--- src/rtl/uart_arb_pkg.sv ---
// Shared FSM encoding and default sizing for the UART transmit arbiter.
// No logic; imported by the arbiter top and its interface.
package uart_arb_pkg;

    localparam logic [1:0] ST_IDLE      = 2'd0;
    localparam logic [1:0] ST_LAUNCH    = 2'd1;
    localparam logic [1:0] ST_WAIT_DONE = 2'd2;

    localparam int NUM_REQ_DEF        = 4;
    localparam int TIMEOUT_CYCLES_DEF = 16;

    typedef enum logic [1:0] {
        IDLE      = ST_IDLE,
        LAUNCH    = ST_LAUNCH,
        WAIT_DONE = ST_WAIT_DONE
    } arb_state_t;

endpackage

--- src/rtl/uart_tx_arbiter_if.sv ---
// Requester + transmitter signal bundle; master = arbiter, slave = requesters and UART.
// gnt/tx_start are single-cycle pulses; tx_busy holds off launch.
interface uart_tx_arbiter_if #(
    parameter int NUM_REQ = uart_arb_pkg::NUM_REQ_DEF
);
    localparam int OW = $clog2(NUM_REQ);

    logic [NUM_REQ-1:0]   req;
    logic [8*NUM_REQ-1:0] req_data;
    logic [NUM_REQ-1:0]   gnt;
    logic                 tx_start;
    logic [7:0]           tx_data;
    logic                 tx_busy;
    logic                 tx_done;
    logic [OW-1:0]        owner;
    logic                 busy;
    logic                 err_timeout;

    modport master (
        input  req, req_data, tx_busy, tx_done,
        output gnt, tx_start, tx_data, owner, busy, err_timeout
    );

    modport slave (
        output req, req_data, tx_busy, tx_done,
        input  gnt, tx_start, tx_data, owner, busy, err_timeout
    );

endinterface

--- src/rtl/uart_rr_pick.sv ---
// Round-robin winner: first requesting index after last_owner, wrapping to 0.
// Purely combinational; valid is low when no request bit is set.
module uart_rr_pick #(
    parameter  int NUM_REQ = uart_arb_pkg::NUM_REQ_DEF,
    localparam int OW      = $clog2(NUM_REQ)
) (
    input  logic [NUM_REQ-1:0] req,
    input  logic [OW-1:0]      last_owner,
    output logic               valid,
    output logic [OW-1:0]      winner
);

    int   idx;
    logic found;

    always_comb begin
        winner = '0;
        found  = 1'b0;
        idx    = 0;
        for (int k = 1; k <= NUM_REQ; k++) begin
            idx = (int'(last_owner) + k) % NUM_REQ;
            if (!found && req[OW'(idx)]) begin
                found  = 1'b1;
                winner = OW'(idx);
            end
        end
    end

    assign valid = |req;

endmodule

--- src/rtl/uart_tx_arbiter.sv ---
// Shares one UART transmitter among NUM_REQ byte requesters; gnt 1 cycle after req, tx_start once tx_busy is low.
// Optional WAIT_DONE watchdog (TIMEOUT_CYCLES, err_timeout) compiled in with UART_ARB_TIMEOUT_EN.
module uart_tx_arbiter #(
    parameter int NUM_REQ = uart_arb_pkg::NUM_REQ_DEF
`ifdef UART_ARB_TIMEOUT_EN
    ,
    parameter int TIMEOUT_CYCLES = uart_arb_pkg::TIMEOUT_CYCLES_DEF
`endif
) (
    input logic               clk_uart,
    input logic               rst,
    uart_tx_arbiter_if.master bus
);
    import uart_arb_pkg::*;

    localparam int OW = $clog2(NUM_REQ);

    arb_state_t         state, state_nxt;
    logic [NUM_REQ-1:0] gnt_q, gnt_nxt;
    logic               tx_start_q, tx_start_nxt;
    logic [7:0]         tx_data_q, tx_data_nxt;
    logic [OW-1:0]      owner_q, owner_nxt;
    logic [OW-1:0]      last_owner, last_owner_nxt;
    logic               busy_q, busy_nxt;
    logic               pick_vld;
    logic [OW-1:0]      pick_idx;
    logic               timeout_hit;

    uart_rr_pick #(.NUM_REQ(NUM_REQ)) u_pick (
        .req        (bus.req),
        .last_owner (last_owner),
        .valid      (pick_vld),
        .winner     (pick_idx)
    );

    always_ff @(posedge clk_uart or negedge rst) begin
        if (!rst) begin
            state      <= IDLE;
            gnt_q      <= '0;
            tx_start_q <= 1'b0;
            tx_data_q  <= 8'h00;
            owner_q    <= '0;
            last_owner <= OW'(NUM_REQ - 1);
            busy_q     <= 1'b0;
        end else begin
            state      <= state_nxt;
            gnt_q      <= gnt_nxt;
            tx_start_q <= tx_start_nxt;
            tx_data_q  <= tx_data_nxt;
            owner_q    <= owner_nxt;
            last_owner <= last_owner_nxt;
            busy_q     <= busy_nxt;
        end
    end

    always_comb begin
        state_nxt      = state;
        gnt_nxt        = '0;
        tx_start_nxt   = 1'b0;
        tx_data_nxt    = tx_data_q;
        owner_nxt      = owner_q;
        last_owner_nxt = last_owner;
        case (state)
            IDLE: begin
                if (pick_vld) begin
                    state_nxt         = LAUNCH;
                    gnt_nxt[pick_idx] = 1'b1;
                    owner_nxt         = pick_idx;
                    for (int i = 0; i < NUM_REQ; i++) begin
                        if (pick_idx == OW'(i)) begin
                            tx_data_nxt = bus.req_data[8*i +: 8];
                        end
                    end
                end
            end
            LAUNCH: begin
                if (!bus.tx_busy) begin
                    state_nxt    = WAIT_DONE;
                    tx_start_nxt = 1'b1;
                end
            end
            WAIT_DONE: begin
                // tx_done and timeout both release the pointer to owner+1
                if (bus.tx_done || timeout_hit) begin
                    state_nxt      = IDLE;
                    last_owner_nxt = owner_q;
                end
            end
            default: state_nxt = IDLE;
        endcase
        busy_nxt = (state_nxt != IDLE);
    end

`ifdef UART_ARB_TIMEOUT_EN
    localparam int CW = $clog2(TIMEOUT_CYCLES + 1);

    logic [CW-1:0] to_cnt;
    logic          err_q;

    // to_cnt counts completed WAIT_DONE cycles, so this fires on the TIMEOUT_CYCLES-th edge
    assign timeout_hit = (state == WAIT_DONE) && (to_cnt == CW'(TIMEOUT_CYCLES - 1));

    always_ff @(posedge clk_uart or negedge rst) begin
        if (!rst) begin
            to_cnt <= '0;
            err_q  <= 1'b0;
        end else begin
            to_cnt <= (state == WAIT_DONE) ? to_cnt + CW'(1) : '0;
            err_q  <= timeout_hit && !bus.tx_done;
        end
    end

    assign bus.err_timeout = err_q;
`else
    assign timeout_hit     = 1'b0;
    assign bus.err_timeout = 1'b0;
`endif

    assign bus.gnt      = gnt_q;
    assign bus.tx_start = tx_start_q;
    assign bus.tx_data  = tx_data_q;
    assign bus.owner    = owner_q;
    assign bus.busy     = busy_q;

endmodule

--- src/flat_wrapper.sv ---
// flat-port wrapper written by rule: the top's interface ports become plain ports
module uart_tx_arbiter_flat import uart_arb_pkg::*;
#(
    parameter int NUM_REQ = uart_arb_pkg::NUM_REQ_DEF

)
  (clk_uart, rst, bus_req, bus_req_data, bus_tx_busy, bus_tx_done, bus_gnt, bus_tx_start, bus_tx_data, bus_owner, bus_busy, bus_err_timeout);
  uart_tx_arbiter_if #(.NUM_REQ(NUM_REQ)) bus_i ();
  input logic clk_uart;
  input logic rst;
  input wire logic [$bits(bus_i.req)-1:0] bus_req;
  input wire logic [$bits(bus_i.req_data)-1:0] bus_req_data;
  input wire logic [$bits(bus_i.tx_busy)-1:0] bus_tx_busy;
  input wire logic [$bits(bus_i.tx_done)-1:0] bus_tx_done;
  output wire logic [$bits(bus_i.gnt)-1:0] bus_gnt;
  output wire logic [$bits(bus_i.tx_start)-1:0] bus_tx_start;
  output wire logic [$bits(bus_i.tx_data)-1:0] bus_tx_data;
  output wire logic [$bits(bus_i.owner)-1:0] bus_owner;
  output wire logic [$bits(bus_i.busy)-1:0] bus_busy;
  output wire logic [$bits(bus_i.err_timeout)-1:0] bus_err_timeout;
  assign bus_i.req = bus_req;
  assign bus_i.req_data = bus_req_data;
  assign bus_i.tx_busy = bus_tx_busy;
  assign bus_i.tx_done = bus_tx_done;
  assign bus_gnt = bus_i.gnt;
  assign bus_tx_start = bus_i.tx_start;
  assign bus_tx_data = bus_i.tx_data;
  assign bus_owner = bus_i.owner;
  assign bus_busy = bus_i.busy;
  assign bus_err_timeout = bus_i.err_timeout;
  uart_tx_arbiter #(.NUM_REQ(NUM_REQ)) u_core (.clk_uart(clk_uart), .rst(rst), .bus(bus_i));
endmodule
--- config.mk ---
export PLATFORM = ihp-sg13g2
export DESIGN_NAME = uart_tx_arbiter_flat
export DESIGN_NICKNAME = d
export VERILOG_FILES = /design/src/rtl/uart_arb_pkg.sv /design/src/rtl/uart_tx_arbiter_if.sv /design/src/rtl/uart_rr_pick.sv /design/src/rtl/uart_tx_arbiter.sv /design/src/flat_wrapper.sv
export SDC_FILE = /design/constraint.sdc
export NUM_CORES = 1
export LEC_CHECK = 0
export BUFFER_PORTS_ARGS = -buffer_cell sg13g2_buf_2
export CELL_PAD_IN_SITES_DETAIL_PLACEMENT = 0
export CELL_PAD_IN_SITES_GLOBAL_PLACEMENT = 1
export CORE_UTILIZATION = 36
export DETAILED_ROUTE_END_ITERATION = 7
export PLACE_DENSITY = 0.78
export SYNTH_ARGS = -nofsm -noshare
export SYNTH_HDL_FRONTEND = slang
export SYNTH_SLANG_ARGS = --single-unit
--- constraint.sdc ---
create_clock -name clk_uart -period 1.2 [get_ports clk_uart]
set_input_delay 0.24 -clock clk_uart [delete_from_list [all_inputs] [get_ports clk_uart]]
set_output_delay 0.24 -clock clk_uart [all_outputs]
set_load 0.01 [all_outputs]
Yosys cells after proc, flatten, opt, wreduce, memory -nomap -nowiden
Index checks and enable logic that the tools add are counted.

word-level totals
  flip-flop bits (word level) = 20
  input bits = 40
  output and inout port bits = 17
  logic and storage cells = 70

cells by class
  $add $sub $neg = 4
  $lt $le $gt $ge = 6
  equality and inequality tests = 5
  multiplexer cells = 33
  reduce and logical (&&, ||, !) cells = 15

operator list
  kind                 number
  $mux 8               4
  $lt 2x4->1 const B   4
  $mux 1               14
  $mux 2               7
  $bmux 1 s2           4
  $mux 4               2
  $eq 2x2->1 const B   3
  $pmux 2 s3           1
  $add 2x1->2 const B  2
  $add 2x2->2 const B  2
  $eq 2x1->1 const B   2
  $logic_and 1x1->1    4
  $logic_not 2->1      2
  $reduce_and 2->1     2
  $reduce_bool 4->1    1
  $reduce_or 4->1      1
  $logic_not 1->1      3
  $lt 2x3->1 const B   1
  $reduce_and 3->1     1
  $demux 1 s2          1
  $ge 2x1->1 const B   1
  $reduce_bool 2->1    1

Longest topological paths before layout
Gate-level depths: netlist of run 1.

  depth in word-level cells = 20
  mapped depth = 7
  mapped depth without buffers = 6

Hierarchy
A second synthesis of run 1 with hierarchy kept.

second synthesis, totals
  cell total of the unflattened synthesis = 83
  area, all modules = 1,905.0 sq um

modules (own cells, without submodules)
  module           times used  cells an instance  area an instance (sq um)
  uart_tx_arbiter  1           69                 1,769.0
  uart_rr_pick     1           14                 136.0

Worst setup path before layout of run 1
OpenSTA, ideal clock, no wires.

  path type = input port to flip-flop
  start point = input port bus_req[1]
  end point = register u_core.tx_data_q[1] (netlist: u_core.bus.tx_data[1])
  arrival = 0.995 ns
  data required time = 1.080 ns
  path slack = 0.085 ns
  stages on the path = 7
  cells stage by stage = nor2b_1 a21oi_1 o21ai_1 buf_4 mux2_1 a22oi_1 nand2_1

on the way
  word-level cells in the longest chain between the ends = 17

RTL lines
  what                                       RTL line               RTL
  from (decl)                                flat_wrapper.sv:11     input wire logic [$bits(bus_i.req)-1:0] bus_req;
  $bmux 1 s2                                 uart_rr_pick.sv:22     if (!found && req[OW'(idx)]) begin
  $mux 1 (not written as such) (2 in a row)  uart_rr_pick.sv:22
  $mux 1                                     uart_rr_pick.sv:22
  $logic_not 1->1                            uart_rr_pick.sv:22
  $logic_and 1x1->1                          uart_rr_pick.sv:22
  $mux 1                                     uart_rr_pick.sv:22
  $logic_not 1->1                            uart_rr_pick.sv:22
  $logic_and 1x1->1                          uart_rr_pick.sv:22
  $mux 1                                     uart_rr_pick.sv:22
  $logic_not 1->1                            uart_rr_pick.sv:22
  $logic_and 1x1->1                          uart_rr_pick.sv:22
  $mux 2                                     uart_rr_pick.sv:22
  $eq 2x1->1                                 uart_tx_arbiter.sv:70  if (pick_idx == OW'(i)) begin
  $mux 8 (3 in a row)                        uart_tx_arbiter.sv:70
  to (signal assigned)                       uart_tx_arbiter.sv:49  tx_data_q <= tx_data_nxt;
  to (decl)                                  uart_tx_arbiter.sv:21  logic [7:0] tx_data_q, tx_data_nxt;

Several ways; a longest one is shown, not always the timed one. The select of a mux whose other input is x is not followed.
A chain may end at the register's enable or synchronous reset.

Final worst setup path of run 1
  start point = register u_core.last_owner[1]
  end point = register u_core.tx_data_q[3] (netlist: u_core.bus.tx_data[3])

on the way
  word-level cells in the longest chain between the ends = 18

RTL lines
  what                                       RTL line               RTL
  from (decl)                                uart_tx_arbiter.sv:23  logic [OW-1:0] last_owner, last_owner_nxt;
  from (signal assigned)                     uart_tx_arbiter.sv:43  last_owner <= OW'(NUM_REQ - 1);
  from (signal assigned)                     uart_tx_arbiter.sv:51  last_owner <= last_owner_nxt;
  $add 2x1->2                                uart_rr_pick.sv:21     idx = (int'(last_owner) + k) % NUM_REQ;
  $bmux 1 s2                                 uart_rr_pick.sv:22
  $mux 1 (not written as such) (2 in a row)  uart_rr_pick.sv:22
  $mux 1                                     uart_rr_pick.sv:22
  $logic_not 1->1                            uart_rr_pick.sv:22
  $logic_and 1x1->1                          uart_rr_pick.sv:22
  $mux 1                                     uart_rr_pick.sv:22
  $logic_not 1->1                            uart_rr_pick.sv:22
  $logic_and 1x1->1                          uart_rr_pick.sv:22
  $mux 1                                     uart_rr_pick.sv:22
  $logic_not 1->1                            uart_rr_pick.sv:22
  $logic_and 1x1->1                          uart_rr_pick.sv:22
  $mux 2 *                                   uart_rr_pick.sv:22
  $eq 2x1->1                                 uart_tx_arbiter.sv:70
  $mux 8 (3 in a row)                        uart_tx_arbiter.sv:70

Every way passes the cells marked *; elsewhere a longest branch is shown, timed or not. The select of a mux whose other input is x is not followed.

==> impl_metrics.json, run 1 <==
{
  "yosysTopAreaCell": "dfrbpq_1",
  "yosysSeqAreaShare_pct": 51.9,
  "worstPathMaxFanout": 8,
  "arrival_ns": 1.20,
  "drtIter0Drc": 54,
  "dieHeight_um": 107,
  "drive_gt1_share_pct": 38.5,
  "synth_cells": 105,
  "ys_ff_latch": 20,
  "drv_fanout": 0,
  "wl_um": 4330,
  "antenna_found_initial": 0,
  "dp_hpwl_um": 3590,
  "leakage_nw": 159,
  "cp_cell_sequence": "mux2_1 -> a22oi_1 -> o21ai_1 -> buf_8 -> buf_8 -> mux2_1 -> a22oi_1 -> nand2_1",
  "die_w_um": 107,
  "r2r_slack_ns": 0.08,
  "fp.coreArea_um2": 4900,
  "via_per_inst": 5.40,
  "cp_slowest_cell": "dfrbpq_2",
  "syn_to_final_growth_pct": 37.3,
  "slew_headroom_pct": 91.4,
  "netlist_area_um2": 1890,
  "muxShareOfSynthArea_pct": 16.3,
  "vias": 940,
  "synth_compound_area_share_pct": 8.83,
  "hold_path_class": "primary input to flip-flop",
  "fillers": 291,
  "tap_cells": 0,
  "multi_input_area_um2": 833,
  "layout_common_cells": "buf_2 (56), nand2_1 (21), dfrbpq_1 (19)",
  "drtAntennaViolNets": 0,
  "diodes": 0,
  "cts.path.max_buffers": 2,
  "synth_top_area_share_pct": 51.9,
  "ios": 57,
  "synth_flop_cell": "dfrbpq_1",
  "cts_max_level": 2,
  "post-route-min-period_ns": 1.12,
  "setup_viol": 0,
  "p_total_mw": 2.80,
  "port_buffers": 55,
  "rsz0062_at_grt": "false",
  "clock_skew_ns": 0.00546,
  "synth_comb_area_leader": "simple AND/OR/NAND/NOR gates",
  "max_freq_mhz": 891,
  "nNetsFinal": 216,
  "yosysWarnings": 1,
  "cts_tree": "done",
  "row_count": 18,
  "max-vdd-ir-drop_mv": 14.0,
  "maxSlewViolCount": 0,
  "finalHoldViolCount": 0,
  "firstDrtPassIters": 4,
  "cts.sinks": 20,
  "clk_pin_slew_ns": 0.04,
  "finalCritPeriodShare_pct": 93.6,
  "grt-ovfl-total": 0,
  "postSynthAreaPerCell_um2": 18.0,
  "start_kind": "flip-flop",
  "drv_cap": 0,
  "grt.total_usage_pct": 5.68,
  "synth_nets": 145,
  "seq_area_um2": 982,
  "start_util_pct": 38.5,
  "setup_ws_ns": 0.0774,
  "drc_errors": 0,
  "cts_root_buffer": "buf_4",
  "grt_max_degree": 9,
  "final_common_cell": "buf_2",
  "numCtsBuffers": 5,
  "tightest_slew_ns": 0.216,
  "gp_congestion": 0.597,
  "critPathRequiredTime_ns": 1.27,
  "yosys.area_share.simple_pct": 18.8,
  "powerDensity_nw_per_um2": 1080,
  "worstSetupPathType": "flip-flop to flip-flop",
  "endpoint_kind": "flip-flop",
  "status": "completed",
  "synth_cell_type_count": 20,
  "tns_ns": 0,
  "wl_per_cell_um": 24.9,
  "synthXorXnorAreaFrac_pct": 0,
  "holdWs_ns": 0.193,
  "grt_first_pass_wirelength_um": 6750,
  "synthTopCellsByArea": "dfrbpq_1 (52%), mux2_1 (16%), nand2_1 (8.1%)",
  "grt_pass1_vias": 1039,
  "cpPeakStageDelay_ns": 0.22,
  "dieArea_um2": 11500,
  "insertion_delay_ns": 0.19,
  "dp_worst_setup_slack_ns": -0.0672
}
cells in the mapped netlist, types with 2 or more instances:
master and n:
dfrbpq_1 20, buf_4 2, and2_1 3, inv_1 3
or2_1 4, o21ai_1 4, a22oi_1 10, nor3_1 2
nand3b_1 2, buf_1 2, nand2b_1 3, nor2_1 3
nand2_1 21, mux2_1 17, nor2b_1 4
layout make-up:
class                   count  share of cell area (%)
flip-flops and latches     20                    37.9
multi-input cells          76                    32.1
repair buffers             69                    26.3
clock buffers               5                    2.80
inverters                   3                   0.630
tie cells                   1                   0.280
registers in the layout (all words and copies together), names as in the netlist:
signal	flops
u_core.bus.tx_data	8
u_core.bus.gnt	4
u_core.bus.owner	2
u_core.last_owner	2
u_core.state	2
u_core.bus.busy	1
u_core.bus.tx_start	1
through the flow:
stage / instances / util [%] / instance area, um^2
after CTS: 172 / 52.5 / 2570
after global placement: 167 / 51.0 / 2500
after detailed placement: 167 / 51.0 / 2500
after global routing: 174 / 52.9 / 2590
after floorplan: 105 / - / 1890
final: 174 / 52.9 / 2590
logic make-up (layout without fill, tap and decap cells):
kind of cell,count (synthesis),after routing
multiplexers,17,17
other,1,1
buffers and inverters,8,77
AO/OA/AOI/OAI,16,16
flip-flops,20,20
AND/OR/NAND/NOR,43,43
layer usage:
metal | up-vias | share of wire [%] | wire [um] | global-route usage, %
Metal5 | - | 0 | 0 | 0
Metal1 | 515 | - | - | -
Metal4 | 0 | 0.60 | 26 | 0
Metal2 | 421 | 50 | 2160 | 13.3
Metal3 | 4 | 49 | 2140 | 9.80
repair_timing:
| action | CTS | global route |
|---|---|---|
| setup endpoints to repair | 0 | 8 |
| hold buffers | 0 | 0 |
| gates resized for setup | 0 | 3 |
| setup buffers | 0 | 2 |
worst max-delay path, delay by kind of cell (launching register included):
family / cells / cell delay [ns]
muxes: 2 / 0.29
DFF: 1 / 0.22
AOI/OAI and AO/OA: 3 / 0.26
buffers and inverters: 2 / 0.19
and+or+nand+nor: 1 / 0.06
final timing paths:
kind	end	start	depth (start not counted)
hold / removal	u_core.bus.tx_start	bus_tx_busy	2
setup reg to reg	u_core.bus.tx_data[3]	u_core.last_owner[1]	8
min in group asynchronous	u_core.bus.tx_data[6]	rst	1
setup / recovery	u_core.bus.tx_data[3]	u_core.last_owner[1]	8
hold reg to reg	u_core.last_owner[1]	u_core.bus.owner[1]	1
max in group asynchronous	u_core.state[0]	rst	2
power breakdown:
part / internal [mW] / switching (mW)
combinational: 0.603 / 0.482
clock: 0.153 / 0.142
sequential: 1.32 / 0.101
total: 2.08 / 0.725
Power figures use the tool's default switching activity.
==> inputs of run 2 (changes only) <==
==> constraint.sdc (replaced) <==
create_clock -name clk_uart -period 1.1 [get_ports clk_uart]
set_input_delay 0.22 -clock clk_uart [delete_from_list [all_inputs] [get_ports clk_uart]]
set_output_delay 0.22 -clock clk_uart [all_outputs]
set_load 0.01 [all_outputs]
==> impl_metrics.json, run 2 (synthesis results as in run 1) <==
{
  "drv_cap": 0,
  "wl_per_cell_um": 23.9,
  "drtIter0Drc": 65,
  "r2r_cells": 8,
  "final_cells": 178,
  "max-vdd-ir-drop_mv": 13.3,
  "power_frac_clock_pct": 10.0,
  "p_int_mw": 2.38,
  "tap_cells": 0,
  "largest_register_ff_count": 8,
  "max_freq_mhz": 909,
  "hold-path-endpoint": "u_core.bus.tx_start",
  "numCtsBuffers": 5,
  "worstPathMaxFanout": 7,
  "firstDrtPassIters": 2,
  "dp_hpwl_um": 3570,
  "holdWs_ns": 0.167,
  "arrival_ns": 1.17,
  "tightest_slew_ns": 0.224,
  "grt-ovfl-total": 0,
  "min-delay-start": "bus_tx_busy",
  "pwr-share-seq_pct": 48.8,
  "cts.sinks": 20,
  "gp_congestion": 0.589,
  "slew_headroom_pct": 91.1,
  "layout_common_cells": "buf_2 (61), nand2_1 (21), dfrbpq_1 (19)",
  "start_kind": "flip-flop",
  "via_per_inst": 5.21,
  "grt_max_degree": 9,
  "cts_max_level": 2,
  "final_common_cell": "buf_2",
  "insertion_delay_ns": 0.18,
  "ios": 57,
  "row_count": 18,
  "status": "finished with violations",
  "drive_gt1_share_pct": 42.7,
  "worstSetupPathType": "flip-flop to flip-flop",
  "fp.coreArea_um2": 4900,
  "start_util_pct": 38.5,
  "hold_path_class": "primary input to flip-flop",
  "cts_root_buffer": "buf_4",
  "violations": "setup timing",
  "drtAntennaViolNets": 0,
  "antenna_found_initial": 0,
  "rsz0062_at_grt": "true",
  "drc_errors": 0,
  "min_path_cells": 2,
  "vias": 927,
  "tns_ns": -0.000206,
  "finalHoldViolCount": 0,
  "powerDensity_nw_per_um2": 1180,
  "setup_ws_ns": -0.000206,
  "grt_first_pass_wirelength_um": 6690,
  "cts_tree": "done",
  "switching_share_pct": 25.0,
  "fin_util_pct": 55.0,
  "diodes": 0,
  "die_w_um": 107,
  "cts.path.max_buffers": 2,
  "switching_power_mw": 0.794,
  "endpoint_kind": "flip-flop",
  "syn_to_final_growth_pct": 42.9,
  "worstReg2RegEnd": "u_core.bus.tx_data[4]",
  "r2r_slack_ns": -0.0002,
  "clk_pin_slew_ns": 0.04,
  "nNetsFinal": 220,
  "leakage_nw": 155,
  "maxSlewViolCount": 0,
  "drv_fanout": 0,
  "post-place-cells": 172,
  "combPwrFrac_pct": 41.2,
  "wl_um": 4260,
  "port_buffers": 55,
  "critPathRequiredTime_ns": 1.17,
  "dieArea_um2": 11500,
  "grt_pass1_vias": 1030,
  "post-route-min-period_ns": 1.10,
  "r2r_start": "u_core.last_owner[1]",
  "clock_skew_ns": 0.00230,
  "setup_viol": 1,
  "dieHeight_um": 107,
  "grt.total_usage_pct": 5.45,
  "finalCritPeriodShare_pct": 100
}
[run 2: what timing repair did]
action                     4_1_cts  5_1_grt
pin swaps                        7       10
setup buffers                    1        0
resized for setup                5        6
hold buffers                     0        0
setup endpoints to repair       10       14
[run 2: critical path, cell delays in order, from the launching register on]
cell      delay [ns]
dfrbpq_2        0.20
mux2_1          0.16
a22oi_1         0.07
o21ai_1         0.10
buf_8           0.12
buf_2           0.08
mux2_1          0.12
a22oi_1         0.08
nand2_1         0.06
[run 2: worst max-delay path by stage]
stage,depth (start not counted),end,from
finish,8,u_core.bus.tx_data[4],u_core.last_owner[1]
global placement,9,u_core.bus.tx_data[1],bus_req[1]
CTS,8,u_core.bus.tx_data[3],u_core.last_owner[1]
detailed placement,9,u_core.bus.tx_data[1],bus_req[1]
global route,9,u_core.bus.tx_data[4],u_core.last_owner[1]
floorplan,7,u_core.bus.tx_data[1],bus_req[1]
[run 2: through the flow]
stage	total power [mW]	setup slack, ns	area (um^2)
2_1_floorplan	2.22	0.00490	1890
3_3_place_gp	2.79	-0.116	2560
3_5_place_dp	2.82	-0.167	2560
4_1_cts	3.18	-0.0157	2670
5_1_grt	3.37	-0.0810	2700
6_report	3.17	-0.000206	2700
[run 2: power by group through the flow]
stage	Combinational [mW]	Clock, mW	Sequential (mW)
detailed placement	1.26	0	1.56
global placement	1.24	0	1.55
CTS	1.30	0.326	1.55
finish	1.31	0.317	1.55
global route	1.44	0.353	1.57
floorplan	0.626	0	1.60
[run 2: final cells by class]
type / count / area, um^2
sequential: 20 / 982
fill: 283 / 2200
timing repair buffer: 73 / 780
multi-input combinational: 76 / 838
inverter: 3 / 16.3
clock buffer: 5 / 72.6
tie: 1 / 7.26
[run 2: routing by layer]
metal,global-route usage (%),up-vias,wire (um)
Metal3,9.25,4,2070
Metal4,0,0,21
Metal2,13.0,400,2160
Metal1,-,523,-
Metal5,0,-,0
